==> src/rtl/lc3b_types.sv <==
// Shared type package for the LC-3b memory subsystem.
// Holds the line-memory arbiter state encoding. Data widths are module
// parameters because different arbiter instances use different line sizes.
package lc3b_types;

  typedef enum logic [1:0] {
    IDLE = 2'd0,
    BUSY = 2'd1,
    DONE = 2'd2
  } arb_state_t;

endpackage

==> src/rtl/rr_arbiter.sv <==
// Combinational round-robin selector.
// Ports:
//   req         - per-channel request vector
//   last_grant  - index of the most recently granted channel
//   grant_valid - high when any channel requests
//   grant_idx   - first requesting channel found when searching upward from
//                 last_grant+1, wrapping modulo NUM_CH
module rr_arbiter #(
  parameter int NUM_CH = 2,
  parameter int IDX_W  = $clog2(NUM_CH)
) (
  input  logic [NUM_CH-1:0] req,
  input  logic [IDX_W-1:0]  last_grant,
  output logic              grant_valid,
  output logic [IDX_W-1:0]  grant_idx
);

  logic [IDX_W-1:0] cand;

  // Walk from the farthest candidate to the nearest one, so the channel
  // closest after last_grant is written last and therefore wins.
  always_comb begin
    grant_valid = 1'b0;
    grant_idx   = '0;
    cand        = '0;
    for (int i = NUM_CH; i >= 1; i--) begin
      cand = IDX_W'((int'(last_grant) + i) % NUM_CH);
      if (req[cand]) begin
        grant_valid = 1'b1;
        grant_idx   = cand;
      end
    end
  end

endmodule

==> src/rtl/line_mem_arbiter.sv <==
// Multi-channel cache-line memory arbiter.
// Grants one requester at a time (round-robin), latches its operation,
// address and write line, and holds them on the memory side until the
// memory responds. A one-cycle DONE state after each response keeps a
// request that is still held from being granted a second time.
// Ports:
//   clk, rst                 - clock, asynchronous active-high reset
//   ch_read/ch_write         - per-channel line read/write requests
//   ch_address/ch_wdata      - per-channel address and write line
//   ch_resp                  - per-channel completion pulse (combinational)
//   ch_rdata                 - read line shared by all channels (= mem_rdata)
//   mem_read/mem_write       - registered memory-side requests
//   mem_address/mem_wdata    - latched memory-side address and write line
//   mem_resp/mem_rdata       - memory completion and read line
module line_mem_arbiter
  import lc3b_types::*;
#(
  parameter int NUM_CH = 2,
  parameter int LINE_W = 128,
  parameter int ADDR_W = 16
) (
  input  logic                           clk,
  input  logic                           rst,
  input  logic [NUM_CH-1:0]              ch_read,
  input  logic [NUM_CH-1:0]              ch_write,
  input  logic [NUM_CH-1:0][ADDR_W-1:0]  ch_address,
  input  logic [NUM_CH-1:0][LINE_W-1:0]  ch_wdata,
  output logic [NUM_CH-1:0]              ch_resp,
  output logic [LINE_W-1:0]              ch_rdata,
  output logic                           mem_read,
  output logic                           mem_write,
  output logic [ADDR_W-1:0]              mem_address,
  output logic [LINE_W-1:0]              mem_wdata,
  input  logic                           mem_resp,
  input  logic [LINE_W-1:0]              mem_rdata
);

  localparam int IDX_W = $clog2(NUM_CH);

  arb_state_t        state;
  logic [IDX_W-1:0]  last_grant;
  logic [ADDR_W-1:0] addr_q;
  logic [LINE_W-1:0] wdata_q;
  logic              grant_valid;
  logic [IDX_W-1:0]  grant_idx;

  rr_arbiter #(
    .NUM_CH (NUM_CH),
    .IDX_W  (IDX_W)
  ) u_rr (
    .req         (ch_read | ch_write),
    .last_grant  (last_grant),
    .grant_valid (grant_valid),
    .grant_idx   (grant_idx)
  );

  // last_grant doubles as the index of the channel currently being served.
  // Write has priority over read when a channel raises both.
  always_ff @(posedge clk or posedge rst) begin
    if (rst) begin
      state      <= IDLE;
      last_grant <= IDX_W'(NUM_CH - 1);
      mem_read   <= 1'b0;
      mem_write  <= 1'b0;
      addr_q     <= '0;
      wdata_q    <= '0;
    end else begin
      case (state)
        IDLE: begin
          if (grant_valid) begin
            last_grant <= grant_idx;
            mem_write  <= ch_write[grant_idx];
            mem_read   <= ~ch_write[grant_idx];
            addr_q     <= ch_address[grant_idx];
            wdata_q    <= ch_wdata[grant_idx];
            state      <= BUSY;
          end
        end
        BUSY: begin
          if (mem_resp) begin
            mem_read  <= 1'b0;
            mem_write <= 1'b0;
            state     <= DONE;
          end
        end
        DONE:    state <= IDLE;
        default: state <= IDLE;
      endcase
    end
  end

  // Completion is only meaningful while a transaction is outstanding.
  always_comb begin
    ch_resp = '0;
    if (state == BUSY && mem_resp) ch_resp[last_grant] = 1'b1;
  end

  assign ch_rdata    = mem_rdata;
  assign mem_address = addr_q;
  assign mem_wdata   = wdata_q;

endmodule

==> config.mk <==
export PLATFORM = asap7
export DESIGN_NAME = line_mem_arbiter
export DESIGN_NICKNAME = d
export VERILOG_FILES = /design/src/rtl/lc3b_types.sv /design/src/rtl/rr_arbiter.sv /design/src/rtl/line_mem_arbiter.sv
export SDC_FILE = /design/constraint.sdc
export NUM_CORES = 1
export LEC_CHECK = 0
export BUFFER_PORTS_ARGS = -buffer_cell BUFx2_ASAP7_75t_R
export CAP_MARGIN = 30
export CORE_AREA = 2 2 21.7 21.9
export CORNER = TC
export DETAILED_ROUTE_END_ITERATION = 7
export DIE_AREA = 0 0 23.7 23.9
export GPL_TIMING_DRIVEN = 0
export PLACE_DENSITY = 0.76
export SLEW_MARGIN = 30
export SYNTH_ARGS = -nofsm -noshare
export SYNTH_HDL_FRONTEND = slang
export SYNTH_SLANG_ARGS = --single-unit
==> constraint.sdc <==
# times in ps, capacitances in fF
create_clock -name clk -period 1481 [get_ports clk]
set_input_delay 444.3 -clock clk [delete_from_list [all_inputs] [get_ports clk]]
set_output_delay 444.3 -clock clk [all_outputs]
set_load 0.5 [all_outputs]
==> results.yml, run 1 <==
status:
  status: "finished clean"
sta:
  worst_slew_pin_slew_ps: 98.3
  period_minus_slack_ps: 998
  slew_violations: 0
  tns_ps: 0
  finalHoldViolations: 0
  setup_viol: 0
  slew_headroom_pct: 69.3
  fin_skew_ps: 5.29
  timing.final.crit_share_pct: 67.4
  max_freq_mhz: 1000
  grt_setup_unrepaired: "false"
pwr:
  ir_worst_vdd_mv: 1.03
  p_switching_uw: 258
  leakage_nw: 134
  p_int_uw: 512
  power_frac_seq_pct: 30.6
  clockPowerShare_pct: 14.0
  swShare_pct: 33.5
  power_uw: 770
  power_density_nw_per_um2: 4170
  p_comb_share_pct: 55.4
synth:
  avgSynthCellArea_um2: 0.134
  synthArstFlopShare_pct: 100
  synth.distinct_cells: 19
  seq_area_frac_synth_pct: 44.7
  yosys_register_bits: 149
  ys.flop_type: "DFFASRHQNx1"
  syn-cell-area_um2: 126
  ys.warnings.count: 1
  synth_cells: 945
worst_setup_path:
  crit_arrival_ps: 554
  worstPathRequired_ps: 1037
  critPathKind: "input pin to primary output"
  cp-end-kind: "primary output"
  start_kind: "input pin"
  crit_fanout: 5
clock_network:
  cts_buffers: 17
  clkTransAtPathRegs_ps: 15
  cts_max_level: 4
  cts_resized: 0
  cts.sink_count: 149
  clockBufferDepth: 2
  cts_setup_buffers: 0
  insertion_delay_ps: 87
  cts_hold_buf: 0
  cts-root-buf: "BUFx4"
  cts_tree: "done"
drt:
  remaining_drc_errors: 0
  avgViaCountPerCell: 6.44
  vias: 11900
  ant_nets: 0
  wirelength_um: 5210
  wl_per_cell_um: 2.83
  drt_iter0_markers: 163
  drt_pass1_iterations: 4
die:
  start_util_pct: 32.7
  dieArea_um2: 566
  die_h_um: 23.9
  core_um2: 386
  ioPinCount: 699
  rows: 73
  die_x_um: 23.7
grt:
  grt_max_degree: 42
  grt_overflow: 0
  grt_pass1_wl_um: 7320
  grt_pass1_vias: 11600
  grt_use_total_pct: 10.6
cells_and_area:
  nNetsFinal: 2108
  multi_input_area_um2: 48.3
  diodes: 0
  n_fill_cell: 1904
  finalNonFillerCells: 1842
  finalCoreUtilization_pct: 47.8
  area_growth_pct: 46.2
  drive_above_1_share_pct: 64.4
  seqCellArea_um2: 56.5
placed_design:
  io_buffers: 570
  gp_congestion: 0.605
  post-dp-hpwl_um: 4430
  placed_cells: 1812
flow_run:
  drv_cap: 0
hold_path:
  holdCritPathClass: "flip-flop to flip-flop"
-- routing by layer --
metal	part of all wire, %	wire (um)	track usage, %	up-vias
M1	-	-	-	4277
M2	29	1510	19.1	5907
M3	40	2060	18.5	1274
M4	21	1080	9.44	412
M5	11	560	6.07	0
M6	0	0	0	0
M7	0	0	0	-
-- cells in the final DEF (no fill, tap or decap) --
master       netlist  layout
AND3x1             1       1
OR3x1              2       2
INVx3              0       4
AND2x2           147     147
NOR2x1             2       2
BUFx3             19      19
BUFx24             0       2
OA22x2           144     144
INVx1            149     148
OAI21x1            2       2
NOR2x2             1       1
BUFx12f            1       1
OR2x2              1       1
OA21x2             4       4
BUFx8              0       2
AO21x1           146     146
TIEHIx1            1     149
BUFx10             0      18
BUFx6f             7       7
BUFx2            165     737
AOI21x1            1       1
DFFASRHQNx1      149     149
BUFx4              0       1
INVx4              0       4
NAND2x1            3       3
BUFx16f            0       1
-- layout make-up --
type                            count  area share, %
Tie cell                          149           3.53
Clock buffer                       23           2.31
Buffer                            192           8.11
Inverter                          149           3.55
Timing Repair Buffer              573           23.1
Tap cell                          146           2.31
Multi-Input combinational cell    454           26.2
Sequential cell                   149           30.6
Clock inverter                      7          0.300
-- cell families (layout without fill, tap and decap cells) --
family	Yosys count	count (layout)	synth area share, %
AOI/OAI and AO/OA	297	297	27.3
buffers and inverters	341	944	17.0
DFF	149	149	44.7
other	1	149	0.0346
and+or+nand+nor	157	157	10.9
-- metrics by stage --
step                area (um2)  hold WS [ps]  setup slack, ps
floorplan                  133          64.7              470
global placement           179          67.7              298
detailed placement         180          67.8              484
CTS                        185          69.2              484
global route               185          72.2              479
finish                     185          68.6              483
-- synth_stat cells, types with 2 or more instances --
library cell,instances,area [um2]
OA22x2,144,21.0
BUFx3,19,1.66
OA21x2,4,0.408
OAI21x1,2,0.233
OR3x1,2,0.175
INVx1,149,6.52
NAND2x1,3,0.262
BUFx2,165,12.0
AND2x2,147,12.9
AO21x1,146,12.8
BUFx6f,7,1.02
DFFASRHQNx1,149,56.5
NOR2x1,2,0.175
-- critical path, cell delays in order --
cell    delay [ps]
BUFx2           16
AND3x1          24
BUFx2           26
AND2x2          23
BUFx2           19
-- power by group through the flow --
stage / sequential (mW) / combinational [mW] / clock, mW
2_1_floorplan: 0.238 / 0.291 / 0
3_3_place_gp: 0.240 / 0.423 / 0
3_5_place_dp: 0.239 / 0.429 / 0
4_1_cts: 0.236 / 0.430 / 0.109
5_1_grt: 0.238 / 0.449 / 0.113
6_report: 0.236 / 0.426 / 0.107
-- sequential cells by signal (all words and copies together) (netlist names) --
| register | cells |
|---|---|
| mem_wdata | 128 |
| mem_address | 16 |
| state | 2 |
| last_grant | 1 |
| mem_read | 1 |
| mem_write | 1 |
-- path summary, 6_finish.rpt --
check                                        from                         end  slack (ps)  cells after the start
setup reg to reg           last_grant$_DFFE_PP1P_   mem_wdata[12]$_DFFE_PP0P_        1204                      5
min in group asynchronous                     rst  mem_wdata[103]$_DFFE_PP0P_         374                      2
max in group asynchronous                     rst   mem_wdata[51]$_DFFE_PP0P_         967                      4
setup / recovery                         mem_resp                  ch_resp[0]         483                      5
hold / removal               mem_read$_DFFE_PP0P_        mem_read$_DFFE_PP0P_          69                      2
hold reg to reg              mem_read$_DFFE_PP0P_        mem_read$_DFFE_PP0P_          69                      2
No activity file was read; power rests on OpenSTA's default activity.
==> run 2, diff against run 1 <==
--- a/config.mk
+++ b/config.mk
@@ -7,10 +7,10 @@
 export LEC_CHECK = 0
 export BUFFER_PORTS_ARGS = -buffer_cell BUFx2_ASAP7_75t_R
 export CAP_MARGIN = 30
-export CORE_AREA = 2 2 21.7 21.9
+export CORE_AREA = 2 2 22.2 22.4
 export CORNER = TC
 export DETAILED_ROUTE_END_ITERATION = 7
-export DIE_AREA = 0 0 23.7 23.9
+export DIE_AREA = 0 0 24.2 24.4
 export GPL_TIMING_DRIVEN = 0
 export PLACE_DENSITY = 0.76
 export SLEW_MARGIN = 30
==> constraint.sdc (replaced) <==
# times in ps, capacitances in fF
create_clock -name clk -period 820 [get_ports clk]
set_input_delay 246 -clock clk [delete_from_list [all_inputs] [get_ports clk]]
set_output_delay 246 -clock clk [all_outputs]
set_load 0.5 [all_outputs]
==> results.yml, run 2 (synthesized netlist as in run 1, its figures left out) <==
worst_setup_path:
  cpMaxStageDelayCell: "AND3x1"
  setup.worst_path.start: "mem_resp"
  reg2reg_to: "mem_wdata[12]$_DFFE_PP0P_"
  critPathKind: "input pin to primary output"
  start_kind: "input pin"
  r2r.worst_path.cells: 5
  cp-end-kind: "primary output"
  worstPathRequired_ps: 574
  cpPeakStageDelay_ps: 26
  crit_arrival_ps: 356
  ff2ff_setup_slack_ps: 528
  endpoint: "ch_resp[1]"
  crit_fanout: 5
  r2r_start: "last_grant$_DFFE_PP1P_"
  path_cells: "BUFx2, AND3x1, BUFx2, AND2x2, BUFx2"
  crit_top_cell: "BUFx2"
cells_and_area:
  drive_above_1_share_pct: 64.5
  mostFrequentLayoutCells: "BUFx2 (739), DFFASRHQNx1 (149), TIEHIx1 (149)"
  final_common_cell: "BUFx2"
  largest_reg_flops: 128
  area_growth_pct: 46.5
  finalCoreUtilization_pct: 46.0
  nNetsFinal: 2108
  diodes: 0
clock_network:
  cts_setup_buffers: 0
  cts_tree: "done"
  cts_max_level: 4
  cts_hold_buf: 0
  clkTransAtPathRegs_ps: 15
  cts.sink_count: 149
  insertion_delay_ps: 86
  cts_resized: 0
  clockBufferDepth: 2
  cts_buffers: 17
  cts-root-buf: "BUFx4"
grt:
  grt_max_degree: 45
  grt_pass1_wl_um: 7300
  grt_pass1_vias: 11400
  grt_use_total_pct: 10.2
  grt_overflow: 0
drt:
  drt_iter0_markers: 192
  wl_m3_um: 2000
  vias: 11700
  dr_wl_m4_um: 1050
  m2_length_um: 1550
  wirelength_um: 5190
  remaining_drc_errors: 0
  ant_nets: 0
  avgViaCountPerCell: 6.36
  drt_pass1_iterations: 4
  wl_per_cell_um: 2.81
sta:
  fin_skew_ps: 4.35
  worst_slew_pin_slew_ps: 101
  slew_headroom_pct: 68.3
  grt_setup_unrepaired: "false"
  setup_viol: 0
  tns_ps: 0
  finalHoldViolations: 0
  timing.final.crit_share_pct: 73.4
  worst_slack_ps: 218
  period_minus_slack_ps: 602
  slew_violations: 0
  max_freq_mhz: 1660
status:
  status: "finished clean"
hold_path:
  holdCritPathClass: "flip-flop to flip-flop"
flow_run:
  drv_cap: 0
pwr:
  leakage_nw: 134
  power_density_nw_per_um2: 7540
  ir_worst_vdd_mv: 2.00
  power_mw: 1.40
die:
  start_util_pct: 31.4
  die_x_um: 24.2
  core_um2: 402
  ioPinCount: 699
  dieArea_um2: 590
  die_h_um: 24.4
  rows: 74
placed_design:
  gp_congestion: 0.600
  post-dp-hpwl_um: 4430
  io_buffers: 570
  dpl_worst_slack_ps: 219
## run 2: changes by cell type in the layout (fill, tap and decap cells not counted)
cell     delta
BUFx2       +2
INVx5       +2
BUFx16f     -1
BUFx24      +1
BUFx8       +2
BUFx10      -1
INVx4       -3
## run 2: critical path: cells and delay by family
family                 cells  cell delay, ps
buffers and inverters      3              61
and+or+nand+nor            2              48
## run 2: how the worst min path moves through the flow
stage,from,end,depth (start not counted)
2_1_floorplan,mem_read$_DFFE_PP0P_,mem_read$_DFFE_PP0P_,2
3_3_place_gp,mem_read$_DFFE_PP0P_,mem_read$_DFFE_PP0P_,2
3_5_place_dp,mem_read$_DFFE_PP0P_,mem_read$_DFFE_PP0P_,2
4_1_cts,mem_read$_DFFE_PP0P_,mem_read$_DFFE_PP0P_,2
5_1_grt,mem_read$_DFFE_PP0P_,mem_read$_DFFE_PP0P_,2
6_report,mem_read$_DFFE_PP0P_,mem_read$_DFFE_PP0P_,2
## run 2: power breakdown
part	leakage, nW	switching [mW]	internal [mW]	total [mW]
Clock	7.13	0.0843	0.114	0.199
Combinational	99.5	0.349	0.422	0.771
Sequential	27.6	0.0327	0.393	0.426
Total	134	0.466	0.930	1.40
## run 2: area by class of cell
| class | count | area (um2) |
|---|---|---|
| plain buffers | 192 | 15.0 |
| clock buffers | 26 | 4.56 |
| clock inverters | 6 | 0.496 |
| fillers | 2028 | 217 |
| inverters | 149 | 6.56 |
| multi-input cells | 454 | 48.3 |
| flip-flops and latches | 149 | 56.5 |
| well taps | 148 | 4.32 |
| tie cells | 149 | 6.52 |
| repair buffers | 573 | 42.9 |
## run 2: routing by layer
layer,up-vias,global-route usage [%],part of all wire [%]
M1,4279,-,-
M2,5872,18.5,30
M3,1184,17.2,39
M4,397,9.32,20
M5,0,6.29,11
M6,0,0,0
M7,-,0,0
## run 2: through the flow
step | instances | instance area, um2 | hold WS (ps)
floorplan | 1093 | 133 | 64.7
global placement | 1811 | 179 | 68.1
detailed placement | 1814 | 180 | 66.2
CTS | 1846 | 185 | 69.0
global route | 1846 | 185 | 71.0
finish | 1846 | 185 | 68.9
==> run 3, diff against run 2 <==
==> constraint.sdc (replaced) <==
# times in ps, capacitances in fF
create_clock -name clk -period 515 [get_ports clk]
set_input_delay 154.5 -clock clk [delete_from_list [all_inputs] [get_ports clk]]
set_output_delay 154.5 -clock clk [all_outputs]
set_load 0.5 [all_outputs]
==> results.yml, run 3 (synthesized netlist as in run 1, its figures left out) <==
status:
  status: "finished clean"
clock_network:
  cts-root-buf: "BUFx4"
  cts_buffers: 17
  cts_max_level: 4
  cts_hold_buf: 0
  cts_tree: "done"
  clockBufferDepth: 2
  clkTransAtPathRegs_ps: 16
  cts.sink_count: 149
  insertion_delay_ps: 95
  cts_resized: 0
  cts_setup_buffers: 0
placed_design:
  post-dp-hpwl_um: 4460
  placed_area_um2: 180
  io_buffers: 570
  placed_cells: 1813
  gp_congestion: 0.618
drt:
  vias: 11900
  top_layer: "M5"
  wl_per_cell_um: 2.84
  wl_m3_um: 2120
  ant_nets: 0
  drt_pass1_iterations: 4
  avgViaCountPerCell: 6.42
  m2_length_um: 1480
  remaining_drc_errors: 0
  dr_wl_m4_um: 1100
  drt_iter0_markers: 219
  wirelength_um: 5250
sta:
  slew_headroom_pct: 61.2
  setup_viol: 0
  finalHoldViolations: 0
  fin_skew_ps: 14.2
  grt_setup_unrepaired: "false"
  max_freq_mhz: 2340
  slew_violations: 0
  worst_slew_pin_slew_ps: 124
  timing.final.crit_share_pct: 83.0
  period_minus_slack_ps: 427
pwr:
  ir_worst_vdd_mv: 2.75
  p_switching_uw: 742
  power_frac_seq_pct: 30.4
  clockPowerShare_pct: 14.6
  p_comb_share_pct: 54.9
  swShare_pct: 33.3
  power_density_nw_per_um2: 12100
  p_int_mw: 1.49
  leakage_nw: 134
grt:
  grt_max_degree: 58
  grt_use_total_pct: 10.3
  grt_overflow: 0
  grt_pass1_wl_um: 7380
  grt_pass1_vias: 11500
worst_setup_path:
  reg2reg_to: "mem_wdata[20]$_DFFE_PP0P_"
  ff2ff_setup_slack_ps: 225
  crit_fanout: 5
  r2r.worst_path.cells: 5
  endpoint: "ch_resp[1]"
  r2r_start: "last_grant$_DFFE_PP1P_"
  critPathKind: "flip-flop to primary output"
  cp-end-kind: "primary output"
  worstPathRequired_ps: 361
  start_kind: "flip-flop"
  crit_arrival_ps: 273
  setup.worst_path.start: "state[0]$_DFFE_PP0P_"
cells_and_area:
  drive_above_1_share_pct: 64.5
  largest_reg_flops: 128
  finalNonFillerCells: 1845
  final_common_cell: "BUFx2"
  diodes: 0
  nNetsFinal: 2107
  mostFrequentLayoutCells: "BUFx2 (738), DFFASRHQNx1 (149), TIEHIx1 (149)"
  area_growth_pct: 46.3
  finalInstanceArea_um2: 185
flow_run:
  drv_cap: 0
die:
  ioPinCount: 699
  die_x_um: 24.2
  core_um2: 402
  die_h_um: 24.4
  rows: 74
  dieArea_um2: 590
  start_util_pct: 31.4
hold_path:
  holdCritPathClass: "flip-flop to flip-flop"
[run 3: cell count changes in the layout (fill, tap and decap cells not counted), sizes merged]
| cell | previous run | this run |
|---|---|---|
| BUF | 791 | 790 |
[run 3: critical path: stages (launching register included)]
cell         delay [ps]
DFFASRHQNx1          65
INVx1                20
AND3x1               27
BUFx2                25
AND2x2               23
BUFx2                19
[run 3: area by class of cell]
class | instances | area [um2]
buffer | 192 | 15.0
clock buffer | 26 | 4.72
multi-input combinational | 454 | 48.3
tie | 149 | 6.52
timing repair buffer | 572 | 42.4
fill | 1999 | 218
clock inverter | 6 | 0.452
sequential | 149 | 56.5
inverter | 149 | 6.59
tap | 148 | 4.32
[run 3: power by group through the flow]
stage               Combinational, mW  Sequential, mW  Clock, mW
finish                           1.22           0.678      0.326
global route                     1.29           0.686      0.343
CTS                              1.23           0.679      0.330
detailed placement               1.23           0.688          0
global placement                 1.21           0.688          0
floorplan                       0.836           0.683          0
[run 3: worst min path at each step]
| stage | start | endpoint | slack, ps | cells after the start |
|---|---|---|---|---|
| 2_1_floorplan | mem_read$_DFFE_PP0P_ | mem_read$_DFFE_PP0P_ | 65 | 2 |
| 3_3_place_gp | mem_read$_DFFE_PP0P_ | mem_read$_DFFE_PP0P_ | 68 | 2 |
| 3_5_place_dp | mem_read$_DFFE_PP0P_ | mem_read$_DFFE_PP0P_ | 69 | 2 |
| 4_1_cts | mem_read$_DFFE_PP0P_ | mem_read$_DFFE_PP0P_ | 69 | 2 |
| 5_1_grt | mem_resp | state[0]$_DFFE_PP0P_ | 61 | 2 |
| 6_report | mem_read$_DFFE_PP0P_ | mem_read$_DFFE_PP0P_ | 69 | 2 |
[run 3: stage by stage]
stage	setup WS [ps]	utilization, %	hold WS [ps]	power [mW]	TNS (ps)
final	87.7	45.9	68.8	2.23	0
after global routing	67.5	45.9	61.2	2.32	0
after CTS	86.1	45.9	68.7	2.24	0
after detailed placement	96.6	44.6	68.7	1.92	0
after global placement	-37.6	44.4	67.9	1.90	-37.6
after floorplan	76.1	-	64.7	1.52	0
[run 3: metal layers]
metal / global-route usage, % / vias up
M7: 0 / -
M6: 0 / 0
M5: 5.70 / 0
M4: 9.85 / 396
M3: 18.2 / 1244
M2: 17.6 / 5933
M1: - / 4277
